===== src/rtl/fp_sqrt_invsqrt_iter_if.sv =====
`default_nettype none
// +----------------------------------------------------------------------------+
// | fp_sqrt_invsqrt_iter_if                                                      |
// | Operand/result handshake bundle for the iterative sqrt / inverse-sqrt unit. |
// | Revision: 1.0                                                                |
// +----------------------------------------------------------------------------+
interface fp_sqrt_invsqrt_iter_if #(
    parameter int E_DW = 8,
    parameter int F_DW = 7
);
    logic            valid_i;
    logic            ready_o;
    logic            inv_i;
    logic            s_i;
    logic [E_DW-1:0] e_i;
    logic [F_DW-1:0] f_i;
    logic            valid_o;
    logic            ready_i;
    logic            s_o;
    logic [E_DW-1:0] e_o;
    logic [F_DW-1:0] f_o;
    logic            invalid_o;
    logic            divzero_o;

    modport master (
        output valid_i, inv_i, s_i, e_i, f_i, ready_i,
        input  ready_o, valid_o, s_o, e_o, f_o, invalid_o, divzero_o
    );

    modport slave (
        input  valid_i, inv_i, s_i, e_i, f_i, ready_i,
        output ready_o, valid_o, s_o, e_o, f_o, invalid_o, divzero_o
    );
endinterface
`default_nettype wire


===== src/rtl/fp_sqrt_invsqrt_iter.sv =====
`default_nettype none
// +----------------------------------------------------------------------------+
// | fp_sqrt_invsqrt_iter                                                         |
// | Iterative FP sqrt / 1/sqrt: restoring root, optional restoring 1/root, RNE.  |
// | Revision: 1.0                                                                |
// +----------------------------------------------------------------------------+
module fp_sqrt_invsqrt_iter #(
    parameter int E_DW = 8,
    parameter int F_DW = 7
) (
    input  wire logic             clk,
    input  wire logic             rst,
    fp_sqrt_invsqrt_iter_if.slave bus
);
    localparam int ITER = F_DW + 2;
    localparam int RW   = ITER + 3;
    localparam int CW   = $clog2(ITER + 1);

    localparam logic [E_DW-1:0] BIAS     = {1'b0, {(E_DW-1){1'b1}}};
    localparam logic [E_DW-1:0] E_ONES   = {E_DW{1'b1}};
    localparam logic [F_DW-1:0] QNAN_F   = {1'b1, {(F_DW-1){1'b0}}};
    localparam logic [ITER-1:0] ONE_ROOT = {1'b1, {(ITER-1){1'b0}}};
    localparam logic [RW-1:0]   DIV_INIT = {3'b000, ONE_ROOT};

    typedef enum logic [2:0] {
        ST_IDLE    = 3'd0,
        ST_ROOT    = 3'd1,
        ST_DIV     = 3'd2,
        ST_ROUND   = 3'd3,
        ST_SPECIAL = 3'd4,
        ST_DONE    = 3'd5
    } state_t;

    state_t            state;
    logic              ready;
    logic              valid;
    logic              res_s;
    logic [E_DW-1:0]   res_e;
    logic [F_DW-1:0]   res_f;
    logic              res_invalid;
    logic              res_divzero;

    logic              inv;
    logic              op_s;
    logic [E_DW-1:0]   op_e;
    logic [F_DW-1:0]   op_f;
    logic [E_DW-1:0]   half;
    logic [2*ITER-1:0] rad;
    logic [RW-1:0]     rem;
    logic [ITER-1:0]   root;
    logic [ITER-1:0]   quo;
    logic [CW-1:0]     cnt;

    // Accept-side decode: unbiased exponent, odd-exponent mantissa pre-shift.
    logic [E_DW:0]     u_raw;
    logic [F_DW+1:0]   mant_in;
    logic              special_in;
    always_comb begin
        u_raw      = {1'b0, bus.e_i} - {1'b0, BIAS};
        mant_in    = u_raw[0] ? {1'b1, bus.f_i, 1'b0} : {2'b01, bus.f_i};
        special_in = (bus.e_i == '0) | (&bus.e_i) | bus.s_i;
    end

    logic [RW-1:0] rem_sh, trial, div_sh, dvs;
    logic          root_ge, div_ge;
    always_comb begin
        rem_sh  = {rem[ITER:0], rad[2*ITER-1 -: 2]};
        trial   = {1'b0, root, 2'b01};
        root_ge = (rem_sh >= trial);
        div_sh  = {1'b0, rem[ITER:0], 1'b0};
        dvs     = {3'b000, root};
        div_ge  = (div_sh >= dvs);
    end

    // A truncated root of exactly 1.0 makes 1/root exact, so it bypasses the quotient.
    logic            one_root, sticky, round_up, carry;
    logic [ITER-1:0] sel;
    logic [F_DW:0]   mant, mant_rnd;
    logic [E_DW-1:0] e_base, e_res;
    always_comb begin
        one_root = (root == ONE_ROOT);
        sel      = root;
        sticky   = |rem;
        if (inv) begin
            if (one_root) begin
                sel    = ONE_ROOT;
                sticky = 1'b0;
            end else begin
                sel    = quo;
            end
        end
        mant     = sel[ITER-1:1];
        round_up = sel[0] & (sticky | mant[0]);
        mant_rnd = mant + {{F_DW{1'b0}}, round_up};
        carry    = ~mant_rnd[F_DW];
        if (inv) e_base = BIAS - half - {{(E_DW-1){1'b0}}, ~one_root};
        else     e_base = BIAS + half;
        e_res    = e_base + {{(E_DW-1){1'b0}}, carry};
    end

    logic            sp_s, sp_invalid, sp_divzero;
    logic [E_DW-1:0] sp_e;
    logic [F_DW-1:0] sp_f;
    logic            e_zero, bad_op;
    always_comb begin
        e_zero     = (op_e == '0);
        bad_op     = ((&op_e) & (op_f != '0)) | (op_s & ~e_zero);
        sp_s       = 1'b0;
        sp_e       = '0;
        sp_f       = '0;
        sp_invalid = 1'b0;
        sp_divzero = 1'b0;
        if (bad_op) begin
            sp_e       = E_ONES;
            sp_f       = QNAN_F;
            sp_invalid = 1'b1;
        end else if (e_zero) begin
            sp_s       = op_s;
            sp_e       = inv ? E_ONES : '0;
            sp_divzero = inv;
        end else begin
            sp_e       = inv ? '0 : E_ONES;
        end
    end

    always_ff @(posedge clk) begin
        if (rst) begin
            state       <= ST_IDLE;
            ready       <= 1'b1;
            valid       <= 1'b0;
            res_s       <= 1'b0;
            res_e       <= '0;
            res_f       <= '0;
            res_invalid <= 1'b0;
            res_divzero <= 1'b0;
            inv         <= 1'b0;
            op_s        <= 1'b0;
            op_e        <= '0;
            op_f        <= '0;
            half        <= '0;
            rad         <= '0;
            rem         <= '0;
            root        <= '0;
            quo         <= '0;
            cnt         <= '0;
        end else begin
            case (state)
                ST_IDLE: begin
                    if (bus.valid_i) begin
                        ready <= 1'b0;
                        inv   <= bus.inv_i;
                        op_s  <= bus.s_i;
                        op_e  <= bus.e_i;
                        op_f  <= bus.f_i;
                        half  <= u_raw[E_DW:1];
                        rad   <= {mant_in, {(F_DW+2){1'b0}}};
                        rem   <= '0;
                        root  <= '0;
                        quo   <= '0;
                        cnt   <= CW'(ITER - 1);
                        state <= special_in ? ST_SPECIAL : ST_ROOT;
                    end
                end
                ST_ROOT: begin
                    rad <= rad << 2;
                    if (root_ge) begin
                        rem  <= rem_sh - trial;
                        root <= {root[ITER-2:0], 1'b1};
                    end else begin
                        rem  <= rem_sh;
                        root <= {root[ITER-2:0], 1'b0};
                    end
                    if (cnt == '0) begin
                        if (inv) begin
                            rem   <= DIV_INIT;
                            cnt   <= CW'(ITER - 1);
                            state <= ST_DIV;
                        end else begin
                            state <= ST_ROUND;
                        end
                    end else begin
                        cnt <= cnt - 1'b1;
                    end
                end
                ST_DIV: begin
                    if (div_ge) begin
                        rem <= div_sh - dvs;
                        quo <= {quo[ITER-2:0], 1'b1};
                    end else begin
                        rem <= div_sh;
                        quo <= {quo[ITER-2:0], 1'b0};
                    end
                    if (cnt == '0) state <= ST_ROUND;
                    else           cnt   <= cnt - 1'b1;
                end
                ST_ROUND: begin
                    res_s       <= op_s;
                    res_e       <= e_res;
                    res_f       <= mant_rnd[F_DW-1:0];
                    res_invalid <= 1'b0;
                    res_divzero <= 1'b0;
                    valid       <= 1'b1;
                    state       <= ST_DONE;
                end
                ST_SPECIAL: begin
                    res_s       <= sp_s;
                    res_e       <= sp_e;
                    res_f       <= sp_f;
                    res_invalid <= sp_invalid;
                    res_divzero <= sp_divzero;
                    valid       <= 1'b1;
                    state       <= ST_DONE;
                end
                ST_DONE: begin
                    if (bus.ready_i) begin
                        valid <= 1'b0;
                        ready <= 1'b1;
                        state <= ST_IDLE;
                    end
                end
                default: begin
                    valid <= 1'b0;
                    ready <= 1'b1;
                    state <= ST_IDLE;
                end
            endcase
        end
    end

    assign bus.ready_o   = ready;
    assign bus.valid_o   = valid;
    assign bus.s_o       = res_s;
    assign bus.e_o       = res_e;
    assign bus.f_o       = res_f;
    assign bus.invalid_o = res_invalid;
    assign bus.divzero_o = res_divzero;
endmodule
`default_nettype wire


===== src/flat_wrapper.sv =====
// flat-port wrapper written by rule: the top's interface ports become plain ports
module fp_sqrt_invsqrt_iter_flat 
#(
    parameter int E_DW = 8,
    parameter int F_DW = 7
)
  (clk, rst, bus_valid_i, bus_inv_i, bus_s_i, bus_e_i, bus_f_i, bus_ready_i, bus_ready_o, bus_valid_o, bus_s_o, bus_e_o, bus_f_o, bus_invalid_o, bus_divzero_o);
  fp_sqrt_invsqrt_iter_if #(.E_DW(E_DW), .F_DW(F_DW)) bus_i ();
  input  wire logic clk;
  input  wire logic rst;
  input wire logic [$bits(bus_i.valid_i)-1:0] bus_valid_i;
  input wire logic [$bits(bus_i.inv_i)-1:0] bus_inv_i;
  input wire logic [$bits(bus_i.s_i)-1:0] bus_s_i;
  input wire logic [$bits(bus_i.e_i)-1:0] bus_e_i;
  input wire logic [$bits(bus_i.f_i)-1:0] bus_f_i;
  input wire logic [$bits(bus_i.ready_i)-1:0] bus_ready_i;
  output wire logic [$bits(bus_i.ready_o)-1:0] bus_ready_o;
  output wire logic [$bits(bus_i.valid_o)-1:0] bus_valid_o;
  output wire logic [$bits(bus_i.s_o)-1:0] bus_s_o;
  output wire logic [$bits(bus_i.e_o)-1:0] bus_e_o;
  output wire logic [$bits(bus_i.f_o)-1:0] bus_f_o;
  output wire logic [$bits(bus_i.invalid_o)-1:0] bus_invalid_o;
  output wire logic [$bits(bus_i.divzero_o)-1:0] bus_divzero_o;
  assign bus_i.valid_i = bus_valid_i;
  assign bus_i.inv_i = bus_inv_i;
  assign bus_i.s_i = bus_s_i;
  assign bus_i.e_i = bus_e_i;
  assign bus_i.f_i = bus_f_i;
  assign bus_i.ready_i = bus_ready_i;
  assign bus_ready_o = bus_i.ready_o;
  assign bus_valid_o = bus_i.valid_o;
  assign bus_s_o = bus_i.s_o;
  assign bus_e_o = bus_i.e_o;
  assign bus_f_o = bus_i.f_o;
  assign bus_invalid_o = bus_i.invalid_o;
  assign bus_divzero_o = bus_i.divzero_o;
  fp_sqrt_invsqrt_iter #(.E_DW(E_DW), .F_DW(F_DW)) u_core (.clk(clk), .rst(rst), .bus(bus_i));
endmodule

===== config.mk =====
export PLATFORM = asap7
export DESIGN_NAME = fp_sqrt_invsqrt_iter_flat
export DESIGN_NICKNAME = d
export VERILOG_FILES = /design/src/rtl/fp_sqrt_invsqrt_iter_if.sv /design/src/rtl/fp_sqrt_invsqrt_iter.sv /design/src/flat_wrapper.sv
export SDC_FILE = /design/constraint.sdc
export NUM_CORES = 1
export LEC_CHECK = 0
export ABC_AREA = 1
export BUFFER_PORTS_ARGS = -buffer_cell BUFx2_ASAP7_75t_R
export CAP_MARGIN = 20
export CORE_MARGIN = 2
export CORE_UTILIZATION = 42
export CORNER = WC
export CTS_BUF_LIST = BUFx4_ASAP7_75t_R BUFx8_ASAP7_75t_R BUFx16f_ASAP7_75t_R
export CTS_CLUSTER_DIAMETER = 40
export DETAILED_ROUTE_END_ITERATION = 8
export PLACE_DENSITY = 0.65
export RECOVER_POWER = 50
export SETUP_SLACK_MARGIN = 2.0
export SYNTH_ARGS = -nofsm -noshare
export SYNTH_HDL_FRONTEND = slang
export SYNTH_SLANG_ARGS = --single-unit

===== constraint.sdc =====
# times in ps, capacitances in fF
create_clock -name clk -period 1110 [get_ports clk]
set_input_delay 222 -clock clk [delete_from_list [all_inputs] [get_ports clk]]
set_output_delay 222 -clock clk [all_outputs]
set_load 10 [all_outputs]

## After elaboration in Yosys (flattened, before gate mapping)

Cells that the tools add are included.

- $add $sub $neg: 9
- $lt $le $gt $ge: 2
- Equality and inequality tests: 12
- Mux-type cells: 51
- Bitwise logic cells: 12
- Reductions and logical operators: 23

Operators with widths:

| cell | number |
|---|---|
| $mux W12 | 5 |
| $mux W8 | 5 |
| $mux W9 | 4 |
| $pmux W12 S3 | 1 |
| $pmux W18 S2 | 1 |
| $pmux W9 S2 | 2 |
| $mux W18 | 1 |
| $add A8 B1 Y8 | 2 |
| $logic_not A8 Y1 | 2 |
| $mux W4 | 4 |
| $pmux W8 S2 | 1 |
| $reduce_and A8 Y1 | 2 |
| $mux W3 | 5 |
| $pmux W3 S5 | 1 |
| $pmux W7 S2 | 1 |
| $mux W1 | 13 |
| $ge A12 B11 Y1 | 1 |
| $pmux W4 S3 | 1 |
| $reduce_or A12 Y1 | 1 |
| $sub A11 B9 Y12 | 1 |
| $sub A12 B11 Y12 | 1 |
| $ge A11 B9 Y1 | 1 |
| $reduce_and A2 Y1 | 5 |
| $eq A9 B9 Y1 const B | 1 |
| other kinds (27) | 47 |

- Bits in registers: 100
- Bits of input ports: 21
- Logic and storage cells: 127

## Depth between registers and ports, before layout

Gate-level depths: netlist of the first run.

- Depth after elaboration: 9
- Mapped depth: 16

## Worst setup path before layout of the first run

OpenSTA, ideal clock, no wires.

- Path type: input -> register
- Start: input port bus_valid_i
- End: register u_core.rem[10]
- Arrival time: 548.8 ps
- Data required time: 1080.0 ps
- Slack: 531.2 ps
- Stages: 8
- Buffers on the path: 2
- Cells stage by stage: AND3x1 BUFx3 INVx1 NAND2x1 INVx1 BUFx3 AO21x1 AOI21x1

- Cells in the longest elaborated chain, start to end: 2

Ends and longest elaborated chain:

| what | RTL line | source |
|---|---|---|
| start, declared | flat_wrapper.sv:11 | `input wire logic [$bits(bus_i.valid_i)-1:0] bus_valid_i;` |
| $ne A2 B2 Y1 (no source line) | - |  |
| $reduce_and A2 Y1 (no source line) | - |  |
| end signal, assigned | fp_sqrt_invsqrt_iter.sv:167 | `rem <= rem_sh - trial;` |
| end signal, assigned | fp_sqrt_invsqrt_iter.sv:170 | `rem <= rem_sh;` |
| end signal, assigned | fp_sqrt_invsqrt_iter.sv:187 | `rem <= div_sh - dvs;` |
| end, declared | fp_sqrt_invsqrt_iter.sv:49 | `logic [RW-1:0] rem;` |

Every way passes these cells.
A chain may end at the register's enable or synchronous reset.

## Worst setup path in the final report of the first run

- Start: register u_core.inv
- End: register u_core.res_e[4], in the netlist u_core.bus.e_o[4]

- Cells in the longest elaborated chain, start to end: 7
- Elaborated cells on any way between the ends: 13
- Those cells by class: add/sub (2); mux (8); bitwise (3)

Ends and longest elaborated chain:

| what | RTL line | source |
|---|---|---|
| start, declared | fp_sqrt_invsqrt_iter.sv:43 | `logic inv;` |
| start signal, assigned | fp_sqrt_invsqrt_iter.sv:151 | `inv <= bus.inv_i;` |
| $mux W1 or $mux W9 (tied branches) | fp_sqrt_invsqrt_iter.sv:84 | `if (inv) begin` |
| $or A1 B1 Y1 | fp_sqrt_invsqrt_iter.sv:93 | `round_up = sel[0] & (sticky \| mant[0]);` |
| $and A1 B1 Y1 | fp_sqrt_invsqrt_iter.sv:93 |  |
| $add A8 B1 Y8 | fp_sqrt_invsqrt_iter.sv:94 | `mant_rnd = mant + {{F_DW{1'b0}}, round_up};` |
| $not A1 Y1 | fp_sqrt_invsqrt_iter.sv:95 | `carry = ~mant_rnd[F_DW];` |
| $add A8 B1 Y8 | fp_sqrt_invsqrt_iter.sv:98 | `e_res = e_base + {{(E_DW-1){1'b0}}, carry};` |
| $pmux W8 S2 * | fp_sqrt_invsqrt_iter.sv:147 | `case (state)` |
| end signal, assigned | fp_sqrt_invsqrt_iter.sv:198 | `res_e <= e_res;` |
| end signal, assigned | fp_sqrt_invsqrt_iter.sv:207 | `res_e <= sp_e;` |
| end, declared | fp_sqrt_invsqrt_iter.sv:38 | `logic [E_DW-1:0] res_e;` |

Mark *: on every way between the ends. The rest lies on a longest branch, timed or not.

==> reports/qor.yml, run 1 <==
sta:
  fin_tns_setup_ps: 0
  fin_crit_sh_pct: 66.4
  hold_viol: 0
  max_slew_margin_pct: -58.0
  tightestPinTransition_ps: 506
  maxSlewViolCount: 48
  setup_viol: 0
  rsz0062_at_grt: "no"
  period_minus_slack_ps: 737
  fmax_mhz: 1360
  finalClockSkew_ps: 7.48
grt:
  grt_pass1_wl_mm: 2.94
  first_global_vias: 5827
  grt_overflow: 0
  grt_max_degree: 48
  track_usage_pct: 6.05
pwr:
  power.density_nw_per_um2: 4910
  power.leakage_uw: 1.14
  ir_drop_v: 0.00183
  finalPower_uw: 487
floorplanning:
  die_h_um: 19.1
  num_rows: 55
  dieWidth_um: 19.1
  io_pins: 41
  initial_core_util_pct: 42.9
  coreArea_um2: 223
  dieArea_um2: 364
clock_network:
  cts_tree: "built"
  cts_buffer_depth: 2
  cts.sinks: 91
  ctsResizeCount: 0
  clk_latency_ps: 97
  post-cts-setup-buffer-count: 0
  clk_pin_slew_ps: 45
  ctsHoldBuffers: 0
  clockRootBuffer: "BUFx4"
  numCtsBuffers: 9
  ctsHtreeMaxLevel: 3
logic_synthesis:
  ys_warn_count: 1
  yosys-top-cells-area: "DFFHQNx1, AO21x1, AOI21x1"
  syn_inst: 811
  synth-seq-cells: 91
  synth_flop_cell: "DFFHQNx1"
  synth_top_cell_by_area: "DFFHQNx1"
  synth_cell_types: 43
  ys_async_sr_fraction_pct: 0
  netlist_area_um2: 95.5
  synth_top_area_share_pct: 27.8
  synth_fp_nets: 839
  ys_seq_area_share_pct: 27.8
  avgSynthCellArea_um2: 0.118
detailed_routing:
  drc: 0
  ant_nets: 0
  drt_iter0_markers: 155
  vias_per_cell: 7.01
  vias: 6480
  wl_per_cell_um: 1.98
  wl_mm: 1.83
  dr.pass1.iters: 4
layout:
  finalNonFillerCells: 924
  area_growth_pct: 3.82
  fin_area_um2: 99.2
  n_antenna_cell: 0
  drive_gt1_share_pct: 27.1
  final_nets: 837
setup_path:
  cp_max_fo: 24
  crit_path_frequent_cell: "INVx1"
  critPathSlowestCell: "INVx1"
  crit_type: "flip-flop to flip-flop"
  endpoint_kind: "flip-flop"
  critPathLaunchType: "flip-flop"
  worstPathRequired_ps: 1185
  path_delay_family: "buffers and inverters"
  worstPathCellList: "BUFx2 > INVx1 > NOR2x1 > AO21x1 > INVx1 > NOR2x1 > NAND2x2 > OAI21x1 > INVx1 > OAI21x1 > NOR2x2 > NAND2x2 > NAND2x1 > NAND2x1 > AOI21x1"
  critPathMaxStageDelay_ps: 164
  path_buf_inv: 4
  arrival_ps: 812
placement:
  hpwl_mm: 1.41
  gp_congestion: 0.575
  dp_cells: 908
  port_buffers: 40
  placed_area_um2: 97.5
status:
  violations: "max-slew violations"
  status: "finished, violations left"
min_path:
  hp-class: "flip-flop to flip-flop"
job:
  cap_violations: 0
[worst register-to-register path, stage delays in order (launching register included)]
cell,delay [ps]
DFFHQNx1,80
BUFx2,83
INVx1,169
NOR2x1,48
AO21x1,54
INVx1,31
NOR2x1,33
NAND2x2,34
OAI21x1,28
INVx1,21
OAI21x1,24
NOR2x2,33
NAND2x2,22
NAND2x1,21
NAND2x1,17
AOI21x1,17
[synthesized netlist by cell type (7+ instances only)]
| library cell | count |
|---|---|
| INVx1 | 104 |
| AO21x1 | 92 |
| DFFHQNx1 | 91 |
| NOR2x1 | 62 |
| AOI21x1 | 59 |
| NAND2x1 | 57 |
| BUFx2 | 46 |
| OA21x2 | 42 |
| AND2x2 | 40 |
| XOR2x2 | 22 |
| OAI21x1 | 21 |
| AND3x1 | 18 |
| OR3x1 | 18 |
| OA211x2 | 17 |
| AO32x1 | 11 |
| BUFx3 | 8 |
| NAND2x2 | 8 |
| NAND3x1 | 8 |
| OAI22x1 | 8 |
| XNOR2x2 | 8 |
| FAx1 | 7 |
| INVx2 | 7 |
[kinds of logic after synthesis]
family	synth area share, %
XOR/XNOR	5.04
adder cells (fa/ha/maj)	1.77
AO/OA/AOI/OAI	31.1
AND/OR/NAND/NOR	24.2
buffers and inverters	10.1
flip-flops	27.8
[worst paths after layout]
path / from / to / slack [ps] / depth (start not counted)
min reg2reg: u_core.op_f[6]$_SDFFE_PP0P_ / u_core.op_f[6]$_SDFFE_PP0P_ / 80 / 1
min: u_core.op_f[6]$_SDFFE_PP0P_ / u_core.op_f[6]$_SDFFE_PP0P_ / 80 / 1
max reg2reg: u_core.inv$_SDFFE_PP0P_ / u_core.bus.e_o[4]$_SDFFE_PP0P_ / 373 / 15
max: u_core.inv$_SDFFE_PP0P_ / u_core.bus.e_o[4]$_SDFFE_PP0P_ / 373 / 15
[power breakdown]
part | internal, uW | total (uW) | leakage, uW | switching, uW
clock network | 14.2 | 42.4 | 0.0249 | 28.2
registers | 115 | 137 | 0.244 | 22.5
logic | 130 | 308 | 0.869 | 177
total | 258 | 487 | 1.14 | 228
[placed cells by master, fill, tap and decap left out, types with 22 or more instances in the layout]
cell        n
BUFx2      45
NOR2x1     62
INVx1     104
DFFHQNx1   91
OA21x2     42
NAND2x1    57
AOI21x1    59
XOR2x2     22
AO21x1     92
AND2x2     40
[flip-flops by register name, summed over array words and instances (netlist names), 3 cells and up]
name,flops
u_core.bus.e_o,8
u_core.bus.f_o,7
u_core.cnt,4
u_core.half,8
u_core.op_e,8
u_core.op_f,7
u_core.quo,9
u_core.rad,9
u_core.rem,12
u_core.root,9
u_core.state,3
[through the flow]
| stage | utilization [%] | setup slack, ps | hold WS (ps) |
|---|---|---|---|
| 6_report | 44.5 | 373 | 79.8 |
| 5_1_grt | 44.5 | 338 | 82.6 |
| 4_1_cts | 44.5 | 456 | 80.5 |
| 3_5_place_dp | 43.7 | 423 | 79.2 |
| 3_3_place_gp | 43.7 | 431 | 78.7 |
| 2_1_floorplan | - | 531 | 74.3 |
[layout make-up]
cell class / instances / area (um^2)
clock buffers: 9 / 0.919
clock inverters: 7 / 0.831
multi-input cells: 549 / 59.3
fillers: 1146 / 124
flip-flops and latches: 91 / 26.5
well taps: 110 / 3.21
repair buffers: 45 / 3.28
inverters: 113 / 5.09
[per-layer routing]
metal	vias to the layer above	track usage [%]	wire, um
M6	0	0	2
M2	3537	15.3	839
M5	2	1.29	40
M1	2677	-	-
M3	230	11.2	830
M7	-	0	0
M4	34	1.67	116
No activity file was read; power rests on OpenSTA's default activity.
==> run 2, diff against run 1 <==
Settings changed: ABC_AREA 1 to 0.
Clock period 1110 ps to 772 ps, I/O delays scaled along.
==> run 2 against run 1 <==
Effect of this change:
- the run now ends clean
- flip-flop and latch count did not move
- final area rose by 0.79%
- largest cell class unchanged
- hold slack got worse by 2.5 ps
- synthesized area rose by 1.3%
- combinational power rose by 77%
- utilization barely moved
- maximum frequency rose by 5.9%
- critical endpoint is now u_core.rem[10]$_SDFFE_PP0P_
- cell count fell by 4.0%
- critical path type unchanged
==> reports/qor.yml, run 2 <==
status:
  status: "finished, final reports clean"
logic_synthesis:
  synth_top_cell_by_area: "DFFHQNx1"
  yosysMostFrequentCell: "DFFHQNx1"
  synth_top_area_share_pct: 27.4
  synth_flop_cell: "DFFHQNx1"
  ys_seq_area_share_pct: 27.4
  avgSynthCellArea_um2: 0.122
  synthTopCellsByCount: "DFFHQNx1, BUFx2, INVx1, NAND2x1, OA211x2"
  synth_fp_nets: 820
  syn_inst: 792
  ys_warn_count: 1
  synth-seq-cells: 91
  netlist_area_um2: 96.8
  synth_cell_types: 40
  ys_async_sr_fraction_pct: 0
  yosys-top-cells-area: "DFFHQNx1, OA211x2, BUFx2"
detailed_routing:
  vias_per_cell: 7.78
  dr.pass1.iters: 4
  drc: 0
  ant_nets: 0
  vias: 6904
  wl_mm: 1.98
  wl_per_cell_um: 2.23
  drt_iter0_markers: 217
setup_path:
  critPathSlowestCell: "DFFHQNx1"
  path_delay_family: "compound AO/OA/AOI/OAI gates"
  cp_max_fo: 4
  arrival_ps: 795
  path_buf_inv: 1
  r2r_cells: 14
  worstSetupPathDepth: 14
  critPathMaxStageDelay_ps: 97
  worstPathRequired_ps: 871
  crit_type: "flip-flop to flip-flop"
  endpoint_kind: "flip-flop"
  worstPathCellList: "INVx1 > FAx1 > AO21x1 > AOI221x1 > OR2x2 > MAJx2 > OAI21x1 > OA21x2 > FAx1 > NOR2x1 > OR3x1 > OA211x2 > OA21x2 > OA31x2"
  critPathLaunchType: "flip-flop"
grt:
  track_usage_pct: 6.43
  grt_overflow: 0
  grt_pass1_wl_mm: 3.11
  grt_max_degree: 41
  first_global_vias: 6028
sta:
  finalClockSkew_ps: 8.75
  setup_viol: 0
  fin_tns_setup_ps: 0
  hold_viol: 0
  fin_crit_sh_pct: 90.2
  max_slew_margin_pct: 5.08
  rsz0062_at_grt: "no"
  fmax_mhz: 1440
  period_minus_slack_ps: 696
  hold_ws_ps: 77.3
  tightestPinTransition_ps: 304
  maxSlewViolCount: 0
clock_network:
  clockRootBuffer: "BUFx4"
  clk_latency_ps: 103
  ctsResizeCount: 0
  numCtsBuffers: 9
  cts.sinks: 91
  ctsHoldBuffers: 0
  cts_buffer_depth: 2
  ctsHtreeMaxLevel: 3
  cts_tree: "built"
  post-cts-setup-buffer-count: 0
  clk_pin_slew_ps: 50
floorplanning:
  coreArea_um2: 225
  io_pins: 41
  num_rows: 55
  die_h_um: 19.2
  dieArea_um2: 368
  initial_core_util_pct: 43.1
  dieWidth_um: 19.2
layout:
  area_growth_pct: 3.28
  multi_input_comb_area_um2: 60.2
  seq_area_um2: 26.5
  n_antenna_cell: 0
  layout_commonest_cell: "DFFHQNx1"
  top_register: "u_core.rem"
  final_cell_mix: "DFFHQNx1, INVx1, NAND2x1, BUFx2, OA211x2"
  drive_gt1_share_pct: 37.5
  final_nets: 800
  fillerInstances: 1126
  largest_reg_flops: 12
job:
  cap_violations: 0
placement:
  port_buffers: 40
  hpwl_mm: 1.45
  gp_congestion: 0.556
pwr:
  power.leakage_uw: 1.20
  ir_drop_v: 0.00213
  power.density_nw_per_um2: 8240
min_path:
  hp-class: "flip-flop to flip-flop"
  hold_depth: 1
-- run 2: changes by cell type after synthesis, sizes merged, moves of 8 or more --
cell | previous run | this run
AND3 | 19 | 30
INV | 113 | 64
AO22 | 2 | 16
OA211 | 17 | 57
AND4 | 5 | 13
AOI21 | 59 | 13
NOR2 | 64 | 31
AO21 | 92 | 55
XNOR2 | 8 | 33
BUF | 58 | 91
OR2 | 4 | 13
NAND3 | 9 | 0
-- run 2: where the power goes --
group	total (uW)	internal, uW	switching (uW)
Sequential	208	172	35.9
Clock	70.6	23.3	47.3
Combinational	545	273	271
-- run 2: metrics by stage --
stage	area (um^2)	util (%)	power (uW)	setup WS, ps	std cells
finish	100	44.5	823	75.7	887
global route	100	44.5	854	56.1	887
CTS	100	44.5	824	78.0	887
detailed placement	97.2	43.3	756	85.3	871
global placement	97.2	43.3	756	95.3	871
floorplan	96.8	-	723	108	792
-- run 2: routing by layer --
layer	GRT usage, %	routed length (um)	vias up
M7	0	0	-
M6	0	0	0
M5	1.62	50	0
M4	1.47	163	41
M3	12.4	928	358
M2	15.8	833	3810
M1	-	-	2695
-- run 2: final cells by class --
type                    count  area share (%)
repair buffers             60            4.38
multi-input cells         546            60.3
clock buffers               9           0.919
flip-flops and latches     91            26.5
well taps                 110            3.21
inverters                  64            2.82
clock inverters             7            1.88
-- run 2: path summary, 6_finish.rpt --
kind                                     end                            start  slack, ps
max              u_core.rem[10]$_SDFFE_PP0P_       u_core.rem[0]$_SDFFE_PP0P_         76
min          u_core.bus.ready_o$_SDFFE_PP1P_  u_core.bus.ready_o$_SDFFE_PP1P_         77
max reg2reg      u_core.rem[10]$_SDFFE_PP0P_       u_core.rem[0]$_SDFFE_PP0P_         76
min reg2reg  u_core.bus.ready_o$_SDFFE_PP1P_  u_core.bus.ready_o$_SDFFE_PP1P_         77
-- run 2: cells by family after synthesis --
logic type | share of synthesized area, %
AOI/OAI and AO/OA | 29.0
and+or+nand+nor | 22.5
buffers and inverters | 10.3
DFF | 27.4
xor gates and xnor gates | 8.00
adders and majority gates | 2.70
